### src/rtl/tcp_tx_pattern_gen_if.sv
// tcp_tx_pattern_gen_if: SiTCP TX write port plus RBCP run control/status for the pattern generator.
interface tcp_tx_pattern_gen_if;
  logic        TCP_OPEN_ACK;
  logic        TCP_TX_FULL;
  logic        START;
  logic        STOP;
  logic [15:0] FRAME_LEN;
  logic [31:0] FRAME_NUM;
  logic        TCP_TX_WR;
  logic [7:0]  TCP_TX_DATA;
  logic        BUSY;
  logic        DONE;
  logic        ABORT;
  logic [31:0] FRAME_CNT;
  modport master (
    input  TCP_OPEN_ACK, TCP_TX_FULL, START, STOP, FRAME_LEN, FRAME_NUM,
    output TCP_TX_WR, TCP_TX_DATA, BUSY, DONE, ABORT, FRAME_CNT
  );
  modport slave (
    output TCP_OPEN_ACK, TCP_TX_FULL, START, STOP, FRAME_LEN, FRAME_NUM,
    input  TCP_TX_WR, TCP_TX_DATA, BUSY, DONE, ABORT, FRAME_CNT
  );
endinterface

### src/rtl/tcp_tx_pattern_gen.sv
// tcp_tx_pattern_gen: framed test-pattern source for the SiTCP TCP TX port.
// Frame = sync(2) + seq(2) + FRAME_LEN counting bytes, with back-pressure, stop and abort handling.
module tcp_tx_pattern_gen #(
  parameter int          GAP_CYCLES = 16,
  parameter logic [15:0] HDR_SYNC   = 16'hA55A
) (
  input logic                  CLK,
  input logic                  RSTn,
  tcp_tx_pattern_gen_if.master bus
);
  typedef enum logic [1:0] {IDLE, HDR, PAY, GAP} state_t;
  state_t      st_q, st_d;
  logic [15:0] idx_q, idx_d, gap_q, gap_d, len_q, len_d;
  logic [31:0] num_q, num_d, cnt_q, cnt_d;
  logic        wr_q, wr_d, busy_q, busy_d, done_q, done_d, abort_q, abort_d, stop_q, stop_d;
  logic [7:0]  data_q, data_d, hdr_byte;
  logic        issue, last, fin;
  assign issue    = (st_q == HDR || st_q == PAY) && !bus.TCP_TX_FULL;
  assign last     = st_q == PAY ? idx_q == len_q - 16'd1 : (idx_q == 16'd3 && len_q == 16'd0);
  assign fin      = (num_q != 32'd0 && cnt_q + 32'd1 == num_q) || stop_q || bus.STOP;
  assign hdr_byte = idx_q[1] ? (idx_q[0] ? cnt_q[7:0] : cnt_q[15:8])
                             : (idx_q[0] ? HDR_SYNC[7:0] : HDR_SYNC[15:8]);
  always_comb begin
    st_d    = st_q;
    idx_d   = idx_q;
    gap_d   = gap_q;
    len_d   = len_q;
    num_d   = num_q;
    cnt_d   = cnt_q;
    abort_d = abort_q;
    stop_d  = stop_q;
    data_d  = data_q;
    wr_d    = 1'b0;
    done_d  = 1'b0;
    if (st_q == IDLE) begin
      if (bus.START && bus.TCP_OPEN_ACK) begin
        st_d    = HDR;
        idx_d   = '0;
        len_d   = bus.FRAME_LEN;
        num_d   = bus.FRAME_NUM;
        cnt_d   = '0;
        abort_d = 1'b0;
        stop_d  = 1'b0;
      end
    end else if (!bus.TCP_OPEN_ACK) begin
      // Connection loss wins over everything, but a frame finishing this cycle is still counted.
      st_d    = IDLE;
      abort_d = 1'b1;
      cnt_d   = issue && last ? cnt_q + 32'd1 : cnt_q;
    end else if (st_q == GAP) begin
      if (bus.STOP) begin
        st_d   = IDLE;
        done_d = 1'b1;
      end else if (gap_q == 16'(GAP_CYCLES - 1)) begin
        st_d  = HDR;
        idx_d = '0;
      end else
        gap_d = gap_q + 16'd1;
    end else begin
      stop_d = stop_q | bus.STOP;
      if (issue) begin
        wr_d   = 1'b1;
        data_d = st_q == HDR ? hdr_byte : idx_q[7:0];
        idx_d  = idx_q + 16'd1;
        if (last) begin
          cnt_d = cnt_q + 32'd1;
          idx_d = '0;
          if (fin) begin
            st_d   = IDLE;
            done_d = 1'b1;
          end else if (GAP_CYCLES == 0)
            st_d = HDR;
          else begin
            st_d  = GAP;
            gap_d = '0;
          end
        end else if (st_q == HDR && idx_q == 16'd3) begin
          st_d  = PAY;
          idx_d = '0;
        end
      end
    end
    busy_d = st_d != IDLE;
  end
  always_ff @(posedge CLK or negedge RSTn)
    if (!RSTn) begin
      st_q    <= IDLE;
      idx_q   <= '0;
      gap_q   <= '0;
      len_q   <= '0;
      num_q   <= '0;
      cnt_q   <= '0;
      wr_q    <= 1'b0;
      data_q  <= '0;
      busy_q  <= 1'b0;
      done_q  <= 1'b0;
      abort_q <= 1'b0;
      stop_q  <= 1'b0;
    end else begin
      st_q    <= st_d;
      idx_q   <= idx_d;
      gap_q   <= gap_d;
      len_q   <= len_d;
      num_q   <= num_d;
      cnt_q   <= cnt_d;
      wr_q    <= wr_d;
      data_q  <= data_d;
      busy_q  <= busy_d;
      done_q  <= done_d;
      abort_q <= abort_d;
      stop_q  <= stop_d;
    end
  assign bus.TCP_TX_WR   = wr_q;
  assign bus.TCP_TX_DATA = data_q;
  assign bus.BUSY        = busy_q;
  assign bus.DONE        = done_q;
  assign bus.ABORT       = abort_q;
  assign bus.FRAME_CNT   = cnt_q;
endmodule
### src/flat_wrapper.sv
// flat-port wrapper written by rule: the top's interface ports become plain ports
module tcp_tx_pattern_gen_flat 
#(
  parameter int          GAP_CYCLES = 16,
  parameter logic [15:0] HDR_SYNC   = 16'hA55A
)
  (CLK, RSTn, bus_TCP_OPEN_ACK, bus_TCP_TX_FULL, bus_START, bus_STOP, bus_FRAME_LEN, bus_FRAME_NUM, bus_TCP_TX_WR, bus_TCP_TX_DATA, bus_BUSY, bus_DONE, bus_ABORT, bus_FRAME_CNT);
  tcp_tx_pattern_gen_if bus_i ();
  input logic CLK;
  input logic RSTn;
  input wire logic [$bits(bus_i.TCP_OPEN_ACK)-1:0] bus_TCP_OPEN_ACK;
  input wire logic [$bits(bus_i.TCP_TX_FULL)-1:0] bus_TCP_TX_FULL;
  input wire logic [$bits(bus_i.START)-1:0] bus_START;
  input wire logic [$bits(bus_i.STOP)-1:0] bus_STOP;
  input wire logic [$bits(bus_i.FRAME_LEN)-1:0] bus_FRAME_LEN;
  input wire logic [$bits(bus_i.FRAME_NUM)-1:0] bus_FRAME_NUM;
  output wire logic [$bits(bus_i.TCP_TX_WR)-1:0] bus_TCP_TX_WR;
  output wire logic [$bits(bus_i.TCP_TX_DATA)-1:0] bus_TCP_TX_DATA;
  output wire logic [$bits(bus_i.BUSY)-1:0] bus_BUSY;
  output wire logic [$bits(bus_i.DONE)-1:0] bus_DONE;
  output wire logic [$bits(bus_i.ABORT)-1:0] bus_ABORT;
  output wire logic [$bits(bus_i.FRAME_CNT)-1:0] bus_FRAME_CNT;
  assign bus_i.TCP_OPEN_ACK = bus_TCP_OPEN_ACK;
  assign bus_i.TCP_TX_FULL = bus_TCP_TX_FULL;
  assign bus_i.START = bus_START;
  assign bus_i.STOP = bus_STOP;
  assign bus_i.FRAME_LEN = bus_FRAME_LEN;
  assign bus_i.FRAME_NUM = bus_FRAME_NUM;
  assign bus_TCP_TX_WR = bus_i.TCP_TX_WR;
  assign bus_TCP_TX_DATA = bus_i.TCP_TX_DATA;
  assign bus_BUSY = bus_i.BUSY;
  assign bus_DONE = bus_i.DONE;
  assign bus_ABORT = bus_i.ABORT;
  assign bus_FRAME_CNT = bus_i.FRAME_CNT;
  tcp_tx_pattern_gen #(.GAP_CYCLES(GAP_CYCLES), .HDR_SYNC(HDR_SYNC)) u_core (.CLK(CLK), .RSTn(RSTn), .bus(bus_i));
endmodule
### config.mk
export PLATFORM = ihp-sg13g2
export DESIGN_NAME = tcp_tx_pattern_gen_flat
export DESIGN_NICKNAME = d
export VERILOG_FILES = /design/src/rtl/tcp_tx_pattern_gen_if.sv /design/src/rtl/tcp_tx_pattern_gen.sv /design/src/flat_wrapper.sv
export SDC_FILE = /design/constraint.sdc
export NUM_CORES = 1
export LEC_CHECK = 0
export ABC_AREA = 1
export BUFFER_PORTS_ARGS = -buffer_cell sg13g2_buf_2
export CORE_MARGIN = 20
export CORE_UTILIZATION = 59
export DETAILED_ROUTE_END_ITERATION = 8
export GPL_TIMING_DRIVEN = 1
export PLACE_DENSITY = 0.9
export SLEW_MARGIN = 20
export SYNTH_ARGS = -nofsm -noshare
export SYNTH_HDL_FRONTEND = slang
export SYNTH_SLANG_ARGS = --single-unit
### constraint.sdc
create_clock -name CLK -period 5.91 [get_ports CLK]
set_input_delay 1.182 -clock CLK [delete_from_list [all_inputs] [get_ports CLK]]
set_output_delay 1.182 -clock CLK [all_outputs]
set_load 0.005 [all_outputs]
==> results of run 1 <==
final timing paths:
path,endpoint,depth (start not counted)
worst min register to register,u_core.bus.TCP_TX_DATA[0],2
worst min-delay path,u_core.bus.TCP_TX_DATA[0],2
min in group asynchronous,u_core.len_q[15],1
max in group asynchronous,u_core.bus.FRAME_CNT[14],6
worst max-delay path,u_core.gap_q[3],26
worst max register to register,u_core.gap_q[3],26
sequential cells by signal (all words and copies together), names as in the netlist, 2 cells and up:
register and count:
u_core.bus.TCP_TX_DATA 8, u_core.len_q 16, u_core.st_q 2, u_core.gap_q 16, u_core.num_q 32, u_core.idx_q 16
u_core.bus.FRAME_CNT 32
critical path, delay by kind of cell (launching register included):
| kind | cells | cell delay [ns] |
|---|---|---|
| buffers and inverters | 2 | 0.42 |
| DFF | 1 | 0.28 |
| and+or+nand+nor | 24 | 3.24 |
cells in the final DEF (no fill, tap or decap):
cell	n
a21oi_1	17
and3_1	2
a21o_1	3
nand3b_1	4
a221oi_1	4
nand2_1	133
nor4_1	15
mux2_1	44
nor2_2	4
nor3_2	4
and2_1	11
buf_1	49
nand3_1	39
nor3_1	35
nand2_2	30
xnor2_1	50
or4_1	1
nand4_1	16
nand2b_2	2
inv_2	1
nand2b_1	22
nor2_1	79
buf_2	97
o21ai_1	57
buf_8	33
xor2_1	11
nor2b_1	6
inv_1	85
a22oi_1	3
dfrbpq_1	127
buf_16	16
through the flow:
stage	utilization [%]	worst slack, ns	instance area, um2	hold slack [ns]
2_1_floorplan	-	2.86	12900	0.275
3_3_place_gp	65.5	2.28	13900	0.282
3_5_place_dp	65.5	2.03	13900	0.281
4_1_cts	72.6	1.96	15400	0.289
5_1_grt	72.6	1.57	15400	0.311
6_report	72.6	1.87	15400	0.289
logic make-up after synthesis:
family	Yosys count
buffers and inverters	109
XOR/XNOR	61
AND/OR/NAND/NOR	403
multiplexers	44
flip-flops	127
AO/OA/AOI/OAI	84
area by class of cell:
type	instances	share of cell area (%)
clock buffers	49	9.79
clock inverters	1	0.0354
inverters	85	3.02
multi-input cells	592	38.6
flip-flops and latches	127	40.5
repair buffers	146	8.04
report_power, final:
part | switching, mW | internal, mW | total (mW)
registers | 0.0596 | 1.29 | 1.35
logic | 0.115 | 0.125 | 0.240
clock network | 0.320 | 0.801 | 1.12
total | 0.495 | 2.22 | 2.71
metal layers:
layer,GRT usage (%),vias to the layer above
Metal1,-,3164
Metal2,25.7,2855
Metal3,14.7,287
Metal4,0.416,12
Metal5,0,-
==> metrics, run 1 <==
standard-cell rows 38; cell type with the highest occurrence count on the critical path nand2_1; endpoint required time on the critical path between 6 and 7 ns; outcome finished, violations left; max-fanout violation count 1; Worst Skew roughly 0.0060 ns; clock period minus final worst setup slack about 4.0 ns; global-route wire length before repair 40900 um; RSZ-0062 raised after global routing no; cell count after synthesis 828; clk slew on worst S/H paths 0.03 ns; launching instance or port of the critical path u_core.bus.FRAME_CNT[0]; initial drt markers about 480; top cells by area, synth dfrbpq_1 (48%), nand2_1 (7.5%), mux2_1 (6.2%); iteration count of the initial detailed-routing pass 5; vias in the first global route slightly above 6000; RR Startpoint u_core.bus.FRAME_CNT[0]; Layout Area Growth over Synthesis 19.6%; Metal3 routed WL 10800 um; actual transition at the worst max-transition pin 0.517 ns; Leak Pwr 482 nW; later-pin clock latency in the skew report 0.37 ns; storage element area slightly above 6000 um2; synthesized-area fraction occupied by ao, oa, aoi and oai cells approximately 6.2%; Post-Syn Area per Cell 15.5 um2; Die Outline Area roughly 35000 um2; number of inserted filler cells in the final layout roughly 890; number of sinks driven by the clock tree 127; largest vdd supply drop between 6000 and 7000 uV; DRC 0; post-layout net count between 1000 and 1500; category of the worst setup path launch point flop; overall track demand over capacity in global routing about a tenth; average wire per cell in the routed design 25.8 um; Synthesized Nets slightly below 900; worst hold start u_core.bus.TCP_TX_DATA[0]; total setup buffers inserted after CTS 0; portion of synthesized cell area occupied by the leading cell type 48.4%; power per cell area roughly 180 nW/um2; post-synthesis share of cell area spent on xor and xnor gates 6.89%; layout cell share with drive strength beyond 1 around a fifth; WS Path Type reg -> reg; largest incremental delay on the critical path around 0.3 ns; number of pins exceeding their max-slew limit in the final report 0; endpoint type of the worst setup path flop; Post-Place Cells between 900 and 1000; total of flip-flops plus latches after synthesis ~130; number of buffers added on ports 97; Simple-Gate Fraction of Synth Area between 20% and 30%; Critical Path Slowest Stage Cell nand4_1; number of distinct library cell variants in the gate-level netlist after synthesis 30; routed length on Metal2 13300 um; count of non-filler cells in the finished layout 1000; worst slew margin relative to its limit 79.4%; top_reg_cell synth dfrbpq_1; share of synthesized area spent on multiplexers between 6 and 7%; via total after detailed routing between 6000 and 7000; Initial Util about three fifths; die span in y 188 um; number of tap instances 0; Placeable Area about 21000 um2; Top Layer Used Metal5; H-tree Lvls 5; most used standard cells in the synthesized netlist nand2_1 (133), dfrbpq_1 (127), inv_1 (84); Max Cap Viol 0; clk root buf buf_8; quantity of gates resized following cts 0; worst-path maximum fanout 8; setup TNS 0 ns; total count of hold-check failures in the final report 0; largest family of logic cells by synthesized area simple AND/OR/NAND/NOR gates; GRT overflow 0; number of buffers created by CTS 49; average vias per placed instance ~6.3; largest buffer count on any clock path 3; Critical Path AT approximately 4.3 ns; final-report setup violation count 0; reg2reg setup slack 1.87 ns; sequential area share after synthesis ~48%; Netlist Area Pre-Place approximately 13000 um2; largest net degree at the start of global routing 17; cell type with the highest aggregate area in the netlist dfrbpq_1; hold crit path type reg -> reg; number of nets with antenna violations after detailed routing 0; # hold bufs at CTS 0; final critical-path share of the clock period slightly below 70%; most common cell in the netlist nand2_1; violated checks fanout limit; total I/O pin count just under 100; CTS tree done; placer's final routability congestion estimate 0.535; routed wire length on Metal4 1590 um; horizontal die dimension 188 um; total wire length after detailed routing between 20000 and 30000 um; number of diodes added for antenna fixing 0; detailed-placement wirelength estimate a little under 20000 um; area occupied by multi-input gates between 5000 and 6000 um2; number of warnings printed during yosys synthesis 1; Max Clk Rate roughly 0.25 GHz; post-route total power about 2.7 mW; antenna violations before repair 0
Power figures use the tool's default switching activity.
==> run 2, diff against run 1 <==
CORE_UTILIZATION = 53   (was 59)
PLACE_DENSITY = 0.86   (was 0.9)
clock period = 3.5 ns   (was 5.91 ns; I/O delays follow)
==> run 2 against run 1 <==
The run still ends with fanout limit unresolved. Register-to-register slack worse by 1.6 ns. Worst hold slack better by 0.0087 ns. Cell count up 1.1%. Maximum frequency up 24%. Routed wire length down 1.4%. Non-clock buffer count up 11. Clock power up 69%. Sequential power up 69%.
==> metrics, run 2 (synthesized netlist as in run 1, its figures left out) <==
number of pins exceeding their max-slew limit in the final report 0 (unchanged); actual transition at the worst max-transition pin 0.401 ns (was 0.517 ns); cell type group with the largest total delay on the critical path simple AND/OR/NAND/NOR gates (unchanged); average wire per cell in the routed design 25.2 um (was 25.8 um); via total after detailed routing 6158 (was 6318); WS Path Type reg -> reg (unchanged); Metal3 routed WL 11000 um (was 10800 um); number of sinks driven by the clock tree 127 (unchanged); placer's final routability congestion estimate 0.517 (was 0.535); clk slew on worst S/H paths 0.03 ns (about the same); largest vdd supply drop 5100 uV (was 6350 uV); worst slew margin relative to its limit 84.0% (was 79.4%); number of buffers added on ports 97 (unchanged); most used cells in the layout excluding fill and tap cells nand2_1 (133), dfrbpq_1 (126), buf_2 (100) (was nand2_1 (133), dfrbpq_1 (127), buf_2 (97)); outcome finished, violations left (unchanged); Leak Pwr 612 nW (was 482 nW); die span in y 196 um (was 188 um); setup TNS 0 ns (unchanged); worst hold margin 0.298 ns (was 0.289 ns); final-report setup violation count 0 (unchanged); cell type with the highest occurrence count on the critical path nand2_2 (was nand2_1); horizontal die dimension 196 um (was 188 um); post-layout net count 1066 (was 1055); Critical Path AT 3.49 ns (was 4.29 ns); largest net degree at the start of global routing 17 (unchanged); total count of hold-check failures in the final report 0 (unchanged); antenna violations before repair 0 (unchanged); GRT overflow 0 (unchanged); Layout Area Growth over Synthesis 20.4% (was 19.6%); total I/O pin count 98 (unchanged); average vias per placed instance 6.09 (was 6.32); category of the worst setup path launch point flop (unchanged); DRC 0 (unchanged); post-route total power 4.57 mW (was 2.71 mW); largest buffer count on any clock path 3 (unchanged); endpoint type of the worst setup path flop (unchanged); Initial Util 54.7% (was 60.7%); endpoint required time on the critical path 3.74 ns (was 6.15 ns); final standard cell utilization of the core 65.8% (was 72.6%); number of diodes added for antenna fixing 0 (unchanged); Die Outline Area 38300 um2 (was 35200 um2); Placeable Area 23500 um2 (was 21200 um2); Critical Path Slowest Stage Cell dfrbpq_1 (was nand4_1); clk root buf buf_8 (unchanged); global-route wire length before repair 39900 um (was 40900 um); Worst Skew 0.0239 ns (was 0.00598 ns); initial drt markers 418 (was 475); Post-Place Cells 953 (was 950); violated checks fanout limit (unchanged); count of non-filler cells in the finished layout 1011 (was 1000); detailed-placement wirelength estimate 19000 um (was 19300 um); overall track demand over capacity in global routing 8.85% (was 9.88%); power per cell area 295 nW/um2 (was 176 nW/um2); worst-path maximum fanout 7 (was 8); standard-cell rows 40 (was 38); H-tree Lvls 5 (unchanged); routed wire length on Metal4 811 um (was 1590 um); layout cell share with drive strength beyond 1 19.2% (was 18.7%); # hold bufs at CTS 0 (unchanged); routed length on Metal2 13600 um (was 13300 um); CTS tree done (unchanged); largest incremental delay on the critical path 0.23 ns (was 0.30 ns); most common cell after layout, fill and taps aside nand2_1 (unchanged); final critical-path share of the clock period 92.8% (was 68.4%); vias in the first global route 6127 (was 6224); total wire length after detailed routing 25400 um (was 25800 um); hold crit path type reg -> reg (unchanged); number of nets with antenna violations after detailed routing 0 (unchanged); number of buffer and inverter stages on the critical path 2 (unchanged); max-fanout violation count 1 (unchanged); clock period minus final worst setup slack 3.25 ns (was 4.04 ns); Max Cap Viol 0 (unchanged); number of buffers created by CTS 49 (unchanged); Max Clk Rate 0.308 GHz (was 0.247 GHz); later-pin clock latency in the skew report 0.38 ns (was 0.37 ns); number of tap instances 0 (unchanged); iteration count of the initial detailed-routing pass 4 (was 5)
## run 2: cell count changes in the layout (fill, tap and decap cells not counted), moves of 2 or more
| cell | change |
|---|---|
| buf_1 | +8 |
| buf_2 | +3 |
| nor2_1 | -2 |
| nor2_2 | +2 |
## run 2: final cells by class
class	count	area, um2
multi-input cells	592	5950
clock inverters	1	5.44
fillers	1127	8040
flip-flops and latches	127	6220
inverters	85	464
clock buffers	49	1500
repair buffers	157	1320
## run 2: timing repair
| action | CTS | global route |
|---|---|---|
| setup endpoints to repair | 2 | 47 |
| resized for setup | 0 | 6 |
| setup buffers | 1 | 7 |
| pin swaps | 0 | 3 |
## run 2: power by group
group,internal (mW),switching [mW]
Clock,1.35,0.536
Sequential,2.18,0.101
Combinational,0.211,0.191
Total,3.74,0.828
## run 2: path summary, 6_finish.rpt
path                                                start                        end  slack (ns)  cells past startpoint
worst max-delay path              u_core.bus.FRAME_CNT[1]            u_core.gap_q[2]        0.25                     26
worst min register to register  u_core.bus.TCP_TX_DATA[0]  u_core.bus.TCP_TX_DATA[0]        0.30                      2
max in group asynchronous                            RSTn    u_core.bus.FRAME_CNT[3]        2.06                      4
worst max register to register    u_core.bus.FRAME_CNT[1]            u_core.gap_q[2]        0.25                     26
worst min-delay path            u_core.bus.TCP_TX_DATA[0]  u_core.bus.TCP_TX_DATA[0]        0.30                      2
min in group asynchronous                            RSTn            u_core.gap_q[0]        0.60                      1
## run 2: metrics by stage
step	area [um2]	setup WS (ns)
2_1_floorplan	12900	0.451
3_3_place_gp	13900	0.256
3_5_place_dp	13900	0.0298
4_1_cts	15400	0.110
5_1_grt	15500	-0.0823
6_report	15500	0.253
## run 2: layer usage
layer | vias to the layer above | GRT usage (%) | share of wire (%)
Metal2 | 2794 | 22.4 | 53
Metal1 | 3195 | - | -
Metal3 | 164 | 13.9 | 43
Metal4 | 5 | 0.0460 | 3.2
Metal5 | - | 0 | 0.043
## run 2: worst register-to-register path, stage delays in order (launching register included)
cell      delay [ns]
dfrbpq_1        0.23
nand2_2         0.08
nor3_2          0.13
nand4_1         0.17
nor3_2          0.15
nand4_1         0.18
nor3_2          0.12
nand4_1         0.23
nor3_2          0.14
nand4_1         0.13
buf_2           0.12
nor2_2          0.13
nand2_2         0.10
nor2_2          0.13
nand3_1         0.18
nand2_1         0.12
nand2_2         0.06
nand2_2         0.04
nand2_2         0.05
nor2_2          0.05
nand2_2         0.07
nand3_1         0.07
nand2_2         0.12
nand2_2         0.08
buf_1           0.14
nand2_1         0.07
nand2_1         0.04
==> run 3, diff against run 2 <==
CORE_ASPECT_RATIO = 1.25   (was not set)
CORE_UTILIZATION = 59   (was 53)
CTS_BUF_LIST = sg13g2_buf_2   (was not set)
PLACE_DENSITY = 0.9   (was 0.86)
clock period = 3.57 ns   (was 3.5 ns; I/O delays follow)
==> run 3 against run 2 <==
The run still ends with fanout limit unresolved. Design area fell by 6.6%. Die area down 7.9%. Count of clock-buffer cells in the layout unchanged. Worst hold slack gained 0.0026 ns. Largest power group unchanged.
==> metrics, run 3 (synthesized netlist as in run 1, its figures left out) <==
layout cell share with drive strength beyond 1 19.7% (was 19.2%); final instance area 14400 um2 (was 15500 um2); combinational power share 12.2% (was 8.8%); largest net degree at the start of global routing 17 (unchanged); Post-Place Setup Slack 0.142 ns (was 0.0298 ns); clk slew on worst S/H paths 0.06 ns (was 0.03 ns); iteration count of the initial detailed-routing pass 4 (unchanged); number of diodes added for antenna fixing 0 (unchanged); category of the worst setup path launch point flop (unchanged); number of tap instances 0 (unchanged); worst hold start u_core.bus.TCP_TX_DATA[7] (was u_core.bus.TCP_TX_DATA[0]); final critical-path share of the clock period 94.1% (was 92.8%); GRT overflow 0 (unchanged); P_int 2.60 mW (was 3.74 mW); power share of the clock group 19.2% (was 41.3%); number of pins exceeding their max-slew limit in the final report 0 (unchanged); endpoint of the most critical setup path u_core.gap_q[1] (was u_core.gap_q[2]); Initial Util 61.5% (was 54.7%); Leak Pwr 482 nW (was 612 nW); largest incremental delay on the critical path 0.26 ns (was 0.23 ns); detailed-placement wirelength estimate 19400 um (was 19000 um); launching instance or port of the critical path u_core.bus.FRAME_CNT[2] (was u_core.bus.FRAME_CNT[1]); total count of hold-check failures in the final report 0 (unchanged); Critical Path Slowest Stage Cell nand4_1 (was dfrbpq_1); number of buffers created by CTS 49 (unchanged); NetSw 0.638 mW (was 0.828 mW); total I/O pin count 98 (unchanged); most used cells in the layout excluding fill and tap cells buf_2 (149), nand2_1 (132), dfrbpq_1 (126) (was nand2_1 (133), dfrbpq_1 (126), buf_2 (100)); via total after detailed routing 6048 (was 6158); clk root buf buf_2 (was buf_8); DRC 0 (unchanged); clock period minus final worst setup slack 3.36 ns (was 3.25 ns); final-report setup violation count 0 (unchanged); power per cell area 224 nW/um2 (was 295 nW/um2); endpoint required time on the critical path 3.86 ns (was 3.74 ns); RR Startpoint u_core.bus.FRAME_CNT[2] (was u_core.bus.FRAME_CNT[1]); post-route total power 3.24 mW (was 4.57 mW); H-tree Lvls 5 (unchanged); global-route wire length before repair 38500 um (was 39900 um); violated checks fanout limit (unchanged); largest buffer count on any clock path 3 (unchanged); total wire length after detailed routing 24700 um (was 25400 um); Post-Place Cells 953 (unchanged); sequential group share of total power 68.6% (was 49.9%); number of inserted filler cells in the final layout 977 (was 1127); average vias per placed instance 5.98 (was 6.09); outcome finished, violations left (unchanged); Worst Skew 0.0304 ns (was 0.0239 ns); Reg2Reg Capture Point u_core.gap_q[1] (was u_core.gap_q[2]); later-pin clock latency in the skew report 0.43 ns (was 0.38 ns); number of sinks driven by the clock tree 127 (unchanged); WS Path Type reg -> reg (unchanged); placer's final routability congestion estimate 0.523 (was 0.517); CTS tree done (unchanged); overall track demand over capacity in global routing 9.44% (was 8.85%); post-layout net count 1066 (unchanged); actual transition at the worst max-transition pin 0.304 ns (was 0.401 ns); Max Clk Rate 0.298 GHz (was 0.308 GHz); switching part of the total power 19.7% (was 18.1%); hold crit path type reg -> reg (unchanged); Critical Path AT 3.65 ns (was 3.49 ns); number of buffers added on ports 97 (unchanged); standard-cell rows 42 (was 40); Worst Reg-to-Reg Cells 26 (unchanged); average wire per cell in the routed design 24.4 um (was 25.2 um); worst hold margin 0.300 ns (was 0.298 ns); # hold bufs at CTS 0 (unchanged); most common cell after layout, fill and taps aside buf_2 (was nand2_1); antenna violations before repair 0 (unchanged); count of non-filler cells in the finished layout 1011 (unchanged); initial drt markers 400 (was 418); horizontal die dimension 172 um (was 196 um); reg2reg setup slack 0.21 ns (was 0.25 ns); number of nets with antenna violations after detailed routing 0 (unchanged); area after detailed placement 13900 um2 (about the same); setup slack of the critical path after layout 0.212 ns (was 0.253 ns); vias in the first global route 5924 (was 6127); die span in y 205 um (was 196 um); Placeable Area 20900 um2 (was 23500 um2); Layout Area Growth over Synthesis 12.4% (was 20.4%); endpoint type of the worst setup path flop (unchanged); Max Cap Viol 0 (unchanged); worst-path maximum fanout 6 (was 7); max-fanout violation count 1 (unchanged); Die Outline Area 35300 um2 (was 38300 um2); cell type with the highest occurrence count on the critical path nand2_2 (unchanged); worst slew margin relative to its limit 87.9% (was 84.0%); largest vdd supply drop 2280 uV (was 5100 uV)
run 3: routing by layer:
metal   up-vias  GRT usage (%)  wire (um)
Metal5        -              0          0
Metal3      221           14.0      10100
Metal2     2643           24.5      13200
Metal1     3184              -          -
Metal4        0          0.368       1340
run 3: worst min-delay path by stage:
stage / end / slack, ns / cells past startpoint
floorplan: u_core.bus.ABORT / 0.27 / 2
finish: u_core.bus.TCP_TX_DATA[7] / 0.30 / 2
CTS: u_core.bus.TCP_TX_DATA[7] / 0.30 / 2
global route: u_core.bus.ABORT / 0.32 / 2
detailed placement: u_core.bus.TCP_TX_DATA[0] / 0.29 / 2
global placement: u_core.bus.TCP_TX_DATA[0] / 0.28 / 2
run 3: critical path: cells and delay by family, from the launching register on:
family / cells / cell delay, ns
simple gates: 23 / 2.66
buf+inv: 3 / 0.33
flops: 1 / 0.24
run 3: power groups by stage:
stage | combinational (mW) | clock (mW) | sequential, mW
4_1_cts | 0.394 | 0.620 | 2.22
3_3_place_gp | 0.381 | 0 | 2.24
5_1_grt | 0.436 | 0.693 | 2.24
6_report | 0.394 | 0.622 | 2.22
2_1_floorplan | 0.270 | 0 | 2.21
3_5_place_dp | 0.390 | 0 | 2.25
run 3: cell type report:
type / instances / area [um2] / area share, %
multi-input combinational: 592 / 5970 / 41.3
clock buffer: 49 / 445 / 3.08
sequential: 127 / 6220 / 43.1
clock inverter: 1 / 5.44 / 0.0377
timing repair buffer: 157 / 1340 / 9.25
inverter: 85 / 464 / 3.22
run 3: timing repair:
action,4_1_cts,5_1_grt
setup buffers,0,8
resized for setup,0,11
setup endpoints to repair,0,47
run 3: per-stage QoR:
step                      utilization (%)  setup TNS, ns
final                                69.2              0
after detailed placement             66.5              0
after floorplan                         -              0
after global placement               66.5              0
after CTS                            68.7              0
after global routing                 69.2         -0.131
